<file path="src/rtl/pulse_integrator.sv">
`default_nettype none
// ============================================================================
// Module   : pulse_integrator
// Summary  : Triggered window integrator: sums N signed samples and tracks their peak.
// Revision : 1.0
// ============================================================================
module pulse_integrator #(
  parameter int DW = 13,
  parameter int SW = 18
) (
  input  logic                 clk,
  input  logic                 rst_n,
  input  logic signed [DW-1:0] din,
  input  logic                 trig,
  input  logic                 enable,
  input  logic [4:0]           win_len,
  input  logic                 clr,
  output logic signed [SW-1:0] sum,
  output logic signed [DW-1:0] peak,
  output logic                 sum_valid,
  output logic                 busy,
  output logic                 overrun
);

  localparam logic [1:0] S_IDLE  = 2'd0;
  localparam logic [1:0] S_INTEG = 2'd1;
  localparam logic [1:0] S_DONE  = 2'd2;

  logic [1:0]           state_q, state_d;
  logic signed [SW-1:0] acc_q, acc_d;
  logic signed [DW-1:0] max_q, max_d;
  logic [4:0]           cnt_q, cnt_d;
  logic [4:0]           len_q, len_d;
  logic signed [SW-1:0] sum_q, sum_d;
  logic signed [DW-1:0] peak_q, peak_d;
  logic                 valid_q, valid_d;
  logic                 ovr_q, ovr_d;
  logic                 w_start;
  logic signed [SW-1:0] w_din_ext;

  assign w_start   = (state_q == S_IDLE) && trig && enable;
  assign w_din_ext = {{(SW-DW){din[DW-1]}}, din};

  always_ff @(posedge clk or negedge rst_n) begin
    if (!rst_n) begin
      state_q <= S_IDLE;
      acc_q   <= '0;
      max_q   <= '0;
      cnt_q   <= '0;
      len_q   <= 5'd1;
      sum_q   <= '0;
      peak_q  <= '0;
      valid_q <= 1'b0;
      ovr_q   <= 1'b0;
    end else begin
      state_q <= state_d;
      acc_q   <= acc_d;
      max_q   <= max_d;
      cnt_q   <= cnt_d;
      len_q   <= len_d;
      sum_q   <= sum_d;
      peak_q  <= peak_d;
      valid_q <= valid_d;
      ovr_q   <= ovr_d;
    end
  end

  always_comb begin
    state_d = state_q;
    case (state_q)
      S_IDLE:  if (w_start) state_d = S_INTEG;
      S_INTEG: if (cnt_q == len_q - 5'd1) state_d = S_DONE;
      S_DONE:  state_d = S_IDLE;
      default: state_d = S_IDLE;
    endcase
  end

  always_comb begin
    acc_d   = acc_q;
    max_d   = max_q;
    cnt_d   = cnt_q;
    len_d   = len_q;
    sum_d   = sum_q;
    peak_d  = peak_q;
    valid_d = 1'b0;

    if (w_start) begin
      len_d = (win_len == 5'd0) ? 5'd1 : win_len;
      acc_d = '0;
      cnt_d = '0;
    end

    if (state_q == S_INTEG) begin
      acc_d = acc_q + w_din_ext;
      // The first sample of a window seeds the running maximum.
      max_d = ((cnt_q == 5'd0) || (din > max_q)) ? din : max_q;
      cnt_d = cnt_q + 5'd1;
    end

    if (state_q == S_DONE) begin
      sum_d   = acc_q;
      peak_d  = max_q;
      valid_d = 1'b1;
    end
  end

  always_comb begin
    // A rejected trigger wins over a simultaneous clear.
    if (trig && (state_q != S_IDLE)) ovr_d = 1'b1;
    else if (clr)                    ovr_d = 1'b0;
    else                             ovr_d = ovr_q;
  end

  always_comb begin
    busy      = (state_q != S_IDLE);
    sum       = sum_q;
    peak      = peak_q;
    sum_valid = valid_q;
    overrun   = ovr_q;
  end

endmodule
`default_nettype wire

</file>
<file path="config.mk">
export PLATFORM = asap7
export DESIGN_NAME = pulse_integrator
export DESIGN_NICKNAME = d
export VERILOG_FILES = /design/src/rtl/pulse_integrator.sv
export SDC_FILE = /design/constraint.sdc
export NUM_CORES = 1
export LEC_CHECK = 0
export ABC_AREA = 1
export BUFFER_PORTS_ARGS = -buffer_cell BUFx2_ASAP7_75t_R
export CELL_PAD_IN_SITES_DETAIL_PLACEMENT = 1
export CELL_PAD_IN_SITES_GLOBAL_PLACEMENT = 1
export CORE_ASPECT_RATIO = 0.5
export CORE_UTILIZATION = 43
export CORNER = BC
export CTS_CLUSTER_DIAMETER = 25
export DETAILED_ROUTE_END_ITERATION = 6
export PLACE_DENSITY_LB_ADDON = 0.1
export SYNTH_ARGS = -nofsm -noshare
export SYNTH_HDL_FRONTEND = slang
export SYNTH_SLANG_ARGS = --single-unit
</file>
<file path="constraint.sdc">
# times in ps, capacitances in fF
create_clock -name clk -period 225 [get_ports clk]
set_clock_uncertainty 10 [all_clocks]
set_input_delay 33.75 -clock clk [delete_from_list [all_inputs] [get_ports clk]]
set_output_delay 33.75 -clock clk [all_outputs]
set_load 3 [all_outputs]
</file>
==> results.sh, run 1 <==
export IMPL_grt_overflow_total=0
export IMPL_final_hold_violation_count=0
export IMPL_hold_class="input port to flop"
export IMPL_number_of_iterations_in_the_first_detailed_routing_pass=3
export IMPL_route_m3_wl_um=756
export IMPL_die_h_um=11.4
export IMPL_insertedDiodeCount=0
export IMPL_post_route_drc_count=0
export IMPL_worst_slew_pin_transition_ps=127
export IMPL_max_cap_violations=0
export IMPL_ys_top_cells_by_count="INVx1_ASAP7_75t_R (119), NOR2x1_ASAP7_75t_R (81), NAND2x1_ASAP7_75t_R (80), DFFASRHQNx1_ASAP7_75t_R (76), AO21x1_ASAP7_75t_R (48)"
export IMPL_replace_congestion=0.558
export IMPL_layout_min_cycle_time_ps=225
export IMPL_first_global_vias=5424
export IMPL_route_final_wire_length_um=1620
export IMPL_worst_ep_arrival_time_ps=253
export IMPL_num_fill_cells=1303
export IMPL_cts_buffers_inserted=9
export IMPL_utilization_pct=54.7
export IMPL_clock_path_buffers=2
export IMPL_number_of_nets_with_antenna_violations_after_routing=0
export IMPL_synth_most_common_cell="INVx1_ASAP7_75t_R"
export IMPL_power_ir_vdd_worst_uv=8920
export IMPL_yosysUniqueCellTypes=31
export IMPL_postSynthAreaPerCell_um2=0.127
export IMPL_synth_main_ff_cell="DFFASRHQNx1_ASAP7_75t_R"
export IMPL_htreeDepth=3
export IMPL_register_bit_count_reported_by_yosys=76
export IMPL_violations="negative setup slack"
export IMPL_cts_root_buf="BUFx4_ASAP7_75t_R"
export IMPL_finalSetupViolCount=1
export IMPL_detailed_place_hpwl_um=1240
export IMPL_fraction_of_final_layout_cells_sized_beyond_drive_strength_1_pct=32.4
export IMPL_die_w_um=20.9
export IMPL_status="complete, but fails checks"
export IMPL_synthCells=601
export IMPL_vias_per_cell=6.17
export IMPL_wl_m2_um=715
export IMPL_max_freq_ghz=4.43
export IMPL_final_max_slew_viol_count=0
export IMPL_yosysWarnings=1
export IMPL_port_buffers=56
export IMPL_top_level_ports=57
export IMPL_nets=836
export IMPL_yosysTopAreaCellShare_pct=37.7
export IMPL_synthToLayoutAreaGrowth_pct=23.5
export IMPL_synth_largest_area_cell="DFFASRHQNx1_ASAP7_75t_R"
export IMPL_fp_dieArea_um2=238
export IMPL_row_count=34
export IMPL_globalRouteTotalUtil_pct=8.61
export IMPL_synth_async_reset_ratio_pct=100
export IMPL_layout_setup_ws_ps=-0.482
export IMPL_dr_total_vias=5462
export IMPL_wire_length_of_the_first_global_routing_pass_um=2640
export IMPL_start_util_pct=44.3
export IMPL_worst_endpoint_required_ps=252
export IMPL_grt_start_max_net_pins=74
export IMPL_synth_seq_area_share_pct=37.7
export IMPL_critPathLaunchType="flop"
export IMPL_drtIter0Drc=165
export IMPL_crit_share_post_route_pct=100
export IMPL_post_synth_main_area_contributors="DFFASRHQNx1_ASAP7_75t_R (38%), NOR2x1_ASAP7_75t_R (9.3%), NAND2x1_ASAP7_75t_R (9.2%), INVx1_ASAP7_75t_R (6.8%), AO21x1_ASAP7_75t_R (5.5%)"
export IMPL_power_per_cell_area_mw_per_mm2=45300
export IMPL_worst_slew_margin_rel_pct=60.4
export IMPL_synth_cell_area_um2=76.4
export IMPL_grt_setup_unrepaired="true"
export IMPL_worst_skew_pair_late_latency_ps=49
export IMPL_total_neg_setup_slack_ps=-0.482
export IMPL_critical_path_peak_fanout=7
export IMPL_core_um2=173
export IMPL_clk_pin_slew_ps=20
export IMPL_cts_sinks=76
export IMPL_leakagePower_nw=50.7
export IMPL_critical_path_sink_type="flop"
export IMPL_timing_setup_critical_path_class="flop to flop"
export IMPL_wl_per_cell_um=1.83
export IMPL_cts_tree="done"
export IMPL_total_m4_wirelength_after_detailed_routing_um=108
-- cells by family (layout without fill, tap and decap cells) --
family                     count (synthesis)  after routing  synth area share (%)
AOI/OAI and AO/OA                        122            122                  17.1
buffers and inverters                    140            281                  9.40
DFF                                       76             76                  37.7
xor gates and xnor gates                  43             43                  9.02
adders and majority gates                  7              7                  1.30
other                                      1             76                0.0572
and+or+nand+nor                          212            212                  25.4
-- placed cells by master (no fill, tap or decap), types with 8 or more instances in the layout --
master | netlist | final
XOR2x2_ASAP7_75t_R | 25 | 25
OAI21x1_ASAP7_75t_R | 35 | 35
INVx1_ASAP7_75t_R | 119 | 119
TIEHIx1_ASAP7_75t_R | 1 | 76
DFFASRHQNx1_ASAP7_75t_R | 76 | 76
NAND2x2_ASAP7_75t_R | 5 | 15
BUFx2_ASAP7_75t_R | 10 | 79
AOI21x1_ASAP7_75t_R | 18 | 18
BUFx4_ASAP7_75t_R | 0 | 9
NOR2x1_ASAP7_75t_R | 81 | 81
AO21x1_ASAP7_75t_R | 48 | 48
BUFx3_ASAP7_75t_R | 1 | 54
NAND2x1_ASAP7_75t_R | 80 | 70
AND2x2_ASAP7_75t_R | 24 | 24
XNOR2x2_ASAP7_75t_R | 18 | 18
OR2x2_ASAP7_75t_R | 8 | 8
BUFx6f_ASAP7_75t_R | 6 | 10
-- sequential cells by signal, indices dropped and copies added (netlist names) --
| name | flops |
|---|---|
| overrun | 1 |
| state_q | 2 |
| acc_q | 18 |
| sum_valid | 1 |
| cnt_q | 5 |
| sum | 18 |
| max_q | 13 |
| len_q | 5 |
| peak | 13 |
-- worst max-delay path: stages (launching register included) --
cell	delay [ps]
DFFASRHQNx1_ASAP7_75t_R	55
XOR2x2_ASAP7_75t_R	27
NAND2x2_ASAP7_75t_R	13
NOR2x2_ASAP7_75t_R	12
NAND2x1_ASAP7_75t_R	11
OAI21x1_ASAP7_75t_R	12
INVx2_ASAP7_75t_R	8
OAI21x1_ASAP7_75t_R	9
AOI21x1_ASAP7_75t_R	14
BUFx6f_ASAP7_75t_R	20
NAND2x1_ASAP7_75t_R	9
NAND2x1_ASAP7_75t_R	8
-- metrics by stage --
stage | std cells | cell area, um^2 | hold slack, ps | total power, W | setup slack [ps]
after global routing | 885 | 94.4 | 0.101 | 0.00444 | -12.5
after floorplan | 676 | 79.8 | -2.04 | 0.00325 | 1.70
final | 885 | 94.4 | 0.218 | 0.00428 | -0.482
after global placement | 841 | 89.7 | 22.6 | 0.00380 | 3.58
after detailed placement | 841 | 89.7 | 23.1 | 0.00384 | -0.837
after CTS | 881 | 93.5 | 1.10 | 0.00426 | -4.15
-- power breakdown --
| group | switching (W) | leakage, nW | internal (W) |
|---|---|---|---|
| combinational | 0.00148 | 40.3 | 0.00130 |
| sequential | 0.000207 | 8.80 | 0.000895 |
| clock | 0.000200 | 1.61 | 0.000196 |
-- routing by layer --
metal	track usage [%]	vias up	share of wire [%]
M1	-	2177	-
M2	21.1	3039	44
M3	16.6	202	47
M4	2.45	44	6.7
M5	1.97	0	2.5
M6	0	0	0
M7	0	-	0
-- layout make-up --
| class | count | area, um^2 | area share [%] |
|---|---|---|---|
| timing repair buffer | 143 | 11.9 | 12.7 |
| clock buffer | 12 | 1.62 | 1.71 |
| multi-input combinational | 384 | 41.0 | 43.4 |
| tie | 76 | 3.32 | 3.52 |
| tap | 68 | 1.98 | 2.10 |
| inverter | 122 | 5.38 | 5.70 |
| clock inverter | 4 | 0.335 | 0.355 |
| sequential | 76 | 28.8 | 30.5 |
-- final timing paths --
path                            startpoint  endpoint  slack, ps  depth (start not counted)
worst max-delay path              max_q[7]  max_q[7]       -0.5                         11
worst min-delay path                din[3]  max_q[3]        0.2                          4
worst max register to register    max_q[7]  max_q[7]       -0.5                         11
worst min register to register    len_q[0]  len_q[0]         32                          1
max in group asynchronous            rst_n   peak[7]        142                          5
min in group asynchronous            rst_n  len_q[0]         14                          5
-- repair_timing --
action                                  CTS  global route
gates resized for setup                   1             9
setup buffers                             1             4
hold buffers                             23             0
endpoints found under the setup margin    3            19
pin swaps                                 0             9
endpoints found under the hold margin    27             0
Note: power is estimated with default switching activity, not from simulation.
==> run 2: changes to the inputs <==
ABC_AREA = not set   (was 1)
CORE_UTILIZATION = 44   (was 43)
==> results.sh, run 2 <==
export IMPL_grt_start_max_net_pins=43
export IMPL_max_cap_violations=0
export IMPL_synthToLayoutAreaGrowth_pct=26.9
export IMPL_total_m4_wirelength_after_detailed_routing_um=130
export IMPL_yosysTopAreaCellShare_pct=38.8
export IMPL_port_buffers=56
export IMPL_fraction_of_final_layout_cells_sized_beyond_drive_strength_1_pct=46.4
export IMPL_layout_min_cycle_time_ps=261
export IMPL_power_ir_vdd_worst_uv=8120
export IMPL_wl_m2_um=725
export IMPL_die_h_um=11.2
export IMPL_start_util_pct=45.6
export IMPL_critPathLaunchType="flop"
export IMPL_maxUsedRoutingLayer="M5"
export IMPL_num_fill_cells=1234
export IMPL_final_hold_violation_count=0
export IMPL_hold_class="input port to flop"
export IMPL_route_m3_wl_um=848
export IMPL_ys_top_cells_by_count="DFFASRHQNx1_ASAP7_75t_R (76), INVx1_ASAP7_75t_R (74), OA21x2_ASAP7_75t_R (61), NAND2x1_ASAP7_75t_R (39), OR3x1_ASAP7_75t_R (36)"
export IMPL_violations="negative setup slack"
export IMPL_worst_skew_pair_late_latency_ps=49
export IMPL_synth_seq_area_share_pct=38.8
export IMPL_status="complete, but fails checks"
export IMPL_cts_tree="done"
export IMPL_cts_buffers_inserted=9
export IMPL_cts_root_buf="BUFx4_ASAP7_75t_R"
export IMPL_first_global_vias=5633
export IMPL_postSynthAreaPerCell_um2=0.136
export IMPL_power_per_cell_area_mw_per_mm2=43300
export IMPL_post_synth_main_area_contributors="DFFASRHQNx1_ASAP7_75t_R (39%), OA21x2_ASAP7_75t_R (8.4%), NAND2x1_ASAP7_75t_R (4.6%), INVx1_ASAP7_75t_R (4.4%), OR3x1_ASAP7_75t_R (4.2%)"
export IMPL_nets=807
export IMPL_post_route_drc_count=0
export IMPL_grt_overflow_total=0
export IMPL_core_um2=163
export IMPL_worst_slew_pin_transition_ps=121
export IMPL_total_neg_setup_slack_ps=-494
export IMPL_critical_path_sink_type="flop"
export IMPL_timing_setup_critical_path_class="flop to flop"
export IMPL_worst_r2r_setup_slack_ps=-36
export IMPL_synth_most_common_cell="DFFASRHQNx1_ASAP7_75t_R"
export IMPL_worst_endpoint_required_ps=249
export IMPL_synth_largest_area_cell="DFFASRHQNx1_ASAP7_75t_R"
export IMPL_final_max_slew_viol_count=0
export IMPL_critical_path_peak_fanout=3
export IMPL_worst_ep_arrival_time_ps=285
export IMPL_replace_congestion=0.566
export IMPL_worst_slew_margin_rel_pct=62.2
export IMPL_max_freq_ghz=3.83
export IMPL_yosysWarnings=1
export IMPL_vias_per_cell=6.85
export IMPL_layout_common_cells="BUFx3_ASAP7_75t_R (101), BUFx2_ASAP7_75t_R (78), DFFASRHQNx1_ASAP7_75t_R (76), TIEHIx1_ASAP7_75t_R (76), INVx1_ASAP7_75t_R (69)"
export IMPL_top_level_ports=57
export IMPL_grt_setup_unrepaired="true"
export IMPL_area_sequential_um2=28.8
export IMPL_die_w_um=20.4
export IMPL_synth_cell_area_um2=74.3
export IMPL_row_count=33
export IMPL_wire_length_of_the_first_global_routing_pass_um=2770
export IMPL_htreeDepth=3
export IMPL_finalSetupViolCount=25
export IMPL_dr_total_vias=5843
export IMPL_synthCells=545
export IMPL_synth_async_reset_ratio_pct=100
export IMPL_multi_input_area_um2=39.5
export IMPL_clock_path_buffers=2
export IMPL_insertedDiodeCount=0
export IMPL_fp_dieArea_um2=228
export IMPL_route_final_wire_length_um=1740
export IMPL_fin_total_pwr_w=0.00409
export IMPL_yosysUniqueCellTypes=44
export IMPL_number_of_nets_with_antenna_violations_after_routing=0
export IMPL_wl_per_cell_um=2.04
export IMPL_leakagePower_nw=54.0
export IMPL_layout_commonest_cell="BUFx3_ASAP7_75t_R"
export IMPL_clk_pin_slew_ps=18
export IMPL_crit_share_post_route_pct=116
export IMPL_number_of_iterations_in_the_first_detailed_routing_pass=3
export IMPL_register_bit_count_reported_by_yosys=76
export IMPL_layout_setup_ws_ps=-35.9
export IMPL_cts_sinks=76
export IMPL_drtIter0Drc=121
export IMPL_detailed_place_hpwl_um=1340
export IMPL_globalRouteTotalUtil_pct=9.57
export IMPL_synth_main_ff_cell="DFFASRHQNx1_ASAP7_75t_R"
## run 2: cell count changes in the layout (fill, tap and decap cells not counted), sizes merged, moves of 16 or more
| cell | before | now |
|---|---|---|
| AND3 | 3 | 23 |
| NOR2 | 84 | 11 |
| BUF | 155 | 198 |
| OA211 | 0 | 17 |
| NAND2 | 85 | 39 |
| AO21 | 48 | 23 |
| INV | 126 | 75 |
| OAI21 | 35 | 19 |
| OA21 | 4 | 61 |
| OR3 | 0 | 36 |
## run 2: kinds of logic (layout without fill, tap and decap cells)
| family | count (synthesis) | after routing | share of synthesized area (%) |
|---|---|---|---|
| DFF | 76 | 76 | 38.8 |
| other | 1 | 76 | 0.0588 |
| buffers and inverters | 106 | 273 | 8.24 |
| AOI/OAI and AO/OA | 153 | 153 | 23.2 |
| and+or+nand+nor | 165 | 165 | 20.4 |
| xor gates and xnor gates | 36 | 36 | 7.81 |
| adders and majority gates | 8 | 8 | 1.51 |
## run 2: critical path, cell delays in order, from the launching register on
cell,delay (ps)
DFFASRHQNx1_ASAP7_75t_R,47
INVx2_ASAP7_75t_R,8
AND2x4_ASAP7_75t_R,15
FAx1_ASAP7_75t_R,20
MAJx2_ASAP7_75t_R,22
MAJx2_ASAP7_75t_R,19
OAI21x1_ASAP7_75t_R,12
AO221x2_ASAP7_75t_R,31
OR5x1_ASAP7_75t_R,33
AOI21x1_ASAP7_75t_R,10
OA22x2_ASAP7_75t_R,17
## run 2: layer usage
metal	vias to the layer above	global-route usage, %
M1	2245	-
M5	0	1.71
M2	3325	22.8
M7	-	0
M6	0	0
M3	229	19.6
M4	44	2.44
## run 2: path summary, 6_finish.rpt
kind                           from         to  cells after the start
max in group asynchronous     rst_n   max_q[6]                      4
hold reg to reg            len_q[0]   len_q[0]                      1
min in group asynchronous     rst_n  acc_q[11]                      4
setup reg to reg           acc_q[0]  acc_q[16]                     10
hold / removal               din[0]   max_q[0]                      3
setup / recovery           acc_q[0]  acc_q[16]                     10
## run 2: what timing repair did
item                                    in CTS  in global routing
setup buffers                                7                  2
hold buffers                                21                  1
pin swaps                                   18                  9
endpoints found under the setup margin      25                 28
endpoints found under the hold margin       25                  1
resized for setup                            2                  2
## run 2: metrics by stage
stage	area, um^2	worst slack [ps]	instances	hold slack [ps]	utilization, %
floorplan	77.9	-36.4	620	-2.04	-
global placement	89.9	-32.1	810	28.1	55.1
detailed placement	89.9	-34.8	810	28.1	55.1
CTS	94.3	-35.3	853	0.542	57.8
global route	94.3	-43.5	853	5.39	57.8
finish	94.3	-35.9	853	7.71	57.8
## run 2: layout make-up
cell class	instances	share of cell area (%)
Clock buffer	14	2.09
Clock inverter	1	0.108
Inverter	74	3.51
Multi-Input combinational cell	362	41.9
Sequential cell	76	30.6
Tap cell	66	2.04
Tie cell	76	3.53
Timing Repair Buffer	184	16.2
## run 2: report_power, final
group / total, W / switching, W / internal (W)
Clock: 0.000410 / 0.000182 / 0.000228
Sequential: 0.00105 / 0.000184 / 0.000868
Combinational: 0.00263 / 0.00123 / 0.00139
Total: 0.00409 / 0.00160 / 0.00249
==> run 3: changes to the inputs <==
REMOVE_ABC_BUFFERS = 1   (was not set)
SETUP_SLACK_MARGIN = 50.0   (was not set)
SKIP_LAST_GASP = 1   (was not set)
==> results.sh, run 3 (synthesis results as in run 2) <==
export IMPL_status="complete, but fails checks"
export IMPL_violations="negative setup slack"
export IMPL_core_um2=163
export IMPL_synthToLayoutAreaGrowth_pct=35.4
export IMPL_wl_m2_um=797
export IMPL_worst_slew_pin_transition_ps=60.1
export IMPL_die_h_um=11.2
export IMPL_row_count=33
export IMPL_slowest_stage="DFFASRHQNx1_ASAP7_75t_R"
export IMPL_timing_setup_critical_path_class="flop to flop"
export IMPL_number_of_nets_with_antenna_violations_after_routing=0
export IMPL_worst_ep_arrival_time_ps=293
export IMPL_worst_r2r_setup_slack_ps=-43
export IMPL_route_m3_wl_um=881
export IMPL_die_w_um=20.4
export IMPL_utilization_pct=61.7
export IMPL_insertedDiodeCount=0
export IMPL_cts_sinks=76
export IMPL_globalRouteTotalUtil_pct=10.1
export IMPL_power_switching_fraction_pct=39.7
export IMPL_critPathLaunchType="flop"
export IMPL_grt_setup_unrepaired="true"
export IMPL_crit_family="adder cells"
export IMPL_wire_length_of_the_first_global_routing_pass_um=2920
export IMPL_clk_pin_slew_ps=19
export IMPL_port_buffers=56
export IMPL_start_util_pct=45.6
export IMPL_post_route_drc_count=0
export IMPL_layout_common_cells="BUFx3_ASAP7_75t_R (122), BUFx2_ASAP7_75t_R (77), DFFASRHQNx1_ASAP7_75t_R (76), TIEHIx1_ASAP7_75t_R (76), INVx1_ASAP7_75t_R (69)"
export IMPL_leakagePower_nw=61.7
export IMPL_critPathMostFrequentCell="MAJx2_ASAP7_75t_R"
export IMPL_final_hold_violation_count=0
export IMPL_hold_class="input port to flop"
export IMPL_cts_tree="done"
export IMPL_grt_overflow_total=0
export IMPL_wl_per_cell_um=2.11
export IMPL_detailed_place_hpwl_um=1330
export IMPL_worst_slew_margin_rel_pct=81.2
export IMPL_nets=848
export IMPL_first_global_vias=5825
export IMPL_replace_congestion=0.566
export IMPL_layout_setup_ws_ps=-42.9
export IMPL_max_freq_ghz=3.73
export IMPL_crit_share_post_route_pct=119
export IMPL_p_sw_w=0.00175
export IMPL_power_ir_vdd_worst_uv=8100
export IMPL_dr_total_vias=6161
export IMPL_cpPeakStageDelay_ps=45
export IMPL_p_int_w=0.00266
export IMPL_layout_commonest_cell="BUFx3_ASAP7_75t_R"
export IMPL_clock_path_buffers=2
export IMPL_worst_path_buf_inv=2
export IMPL_post_route_cell_area_um2=101
export IMPL_drtIter0Drc=105
export IMPL_grt_start_max_net_pins=26
export IMPL_cts_root_buf="BUFx4_ASAP7_75t_R"
export IMPL_power_per_cell_area_mw_per_mm2=43800
export IMPL_final_max_slew_viol_count=0
export IMPL_vias_per_cell=6.88
export IMPL_seqPwrFrac_pct=23.6
export IMPL_htreeDepth=3
export IMPL_placedInstanceArea_um2=90.3
export IMPL_worst_endpoint_required_ps=250
export IMPL_fp_dieArea_um2=228
export IMPL_route_final_wire_length_um=1890
export IMPL_total_neg_setup_slack_ps=-677
export IMPL_max_cap_violations=0
export IMPL_pwr_share_comb_pct=68.5
export IMPL_hold_slack_ps=3.75
export IMPL_worst_skew_pair_late_latency_ps=49
export IMPL_number_of_iterations_in_the_first_detailed_routing_pass=4
export IMPL_finalSetupViolCount=26
export IMPL_power_frac_clock_pct=8.0
export IMPL_fraction_of_final_layout_cells_sized_beyond_drive_strength_1_pct=52.0
export IMPL_cts_buffers_inserted=9
export IMPL_total_m4_wirelength_after_detailed_routing_um=174
export IMPL_worstPathCellList="INVx1, AND2x2, FAx1, MAJx2, MAJx2, OAI21x1, BUFx3, AO31x2, XOR2x2, AND3x1, AO21x1"
export IMPL_critical_path_peak_fanout=3
export IMPL_layout_min_cycle_time_ps=268
export IMPL_top_level_ports=57
export IMPL_critical_path_sink_type="flop"
[run 3: worst paths after layout]
kind / startpoint / end / depth (start not counted)
max in group asynchronous: rst_n / max_q[0] / 4
min: clr / overrun / 4
min reg2reg: acc_q[11] / acc_q[11] / 1
max: acc_q[0] / acc_q[10] / 11
max reg2reg: acc_q[0] / acc_q[10] / 11
min in group asynchronous: rst_n / sum[10] / 3
[run 3: through the flow]
step | cells | setup slack, ps | total power [W]
after global routing | 895 | -46.7 | 0.00456
after floorplan | 588 | -64.8 | 0.00288
after detailed placement | 814 | -56.3 | 0.00364
after global placement | 814 | -50.3 | 0.00361
final | 895 | -42.9 | 0.00441
after CTS | 879 | -42.4 | 0.00425
[run 3: power by group through the flow]
stage          Sequential (W)  Clock (W)  Combinational (W)
6_report              0.00104   0.000351            0.00302
5_1_grt               0.00105   0.000369            0.00313
4_1_cts               0.00104   0.000354            0.00285
3_5_place_dp          0.00106          0            0.00258
3_3_place_gp          0.00105          0            0.00255
2_1_floorplan         0.00111          0            0.00177
[run 3: repair_timing]
action | in CTS | in global routing
pin swaps | 42 | 26
setup buffers | 26 | 14
cloned | 4 | 2
setup endpoints to repair | 70 | 69
resized for setup | 38 | 35
hold buffers | 19 | 0
endpoints found under the hold margin | 33 | 0
[run 3: final cells by class]
class,count,area (um^2)
multi-input combinational,362,41.0
inverter,74,3.34
clock buffer,12,1.30
tap,66,1.92
clock inverter,4,0.379
timing repair buffer,225,20.6
sequential,76,28.8
tie,76,3.32
fill,1285,62.4
[run 3: layer usage]
metal / part of all wire, % / GRT usage [%]
M7: 0 / 0
M6: 0 / 0
M5: 1.8 / 1.73
M4: 9.2 / 2.96
M3: 47 / 19.6
M2: 42 / 25.0
[run 3: worst reg2reg max path: cells and delay by family (launching register included)]
family | cells | stage delay [ps]
adder cells (fa/ha/maj) | 3 | 65
AND/OR/NAND/NOR | 2 | 36
flip-flops | 1 | 45
AO/OA/AOI/OAI | 3 | 43
buffers and inverters | 2 | 30
XOR/XNOR | 1 | 26
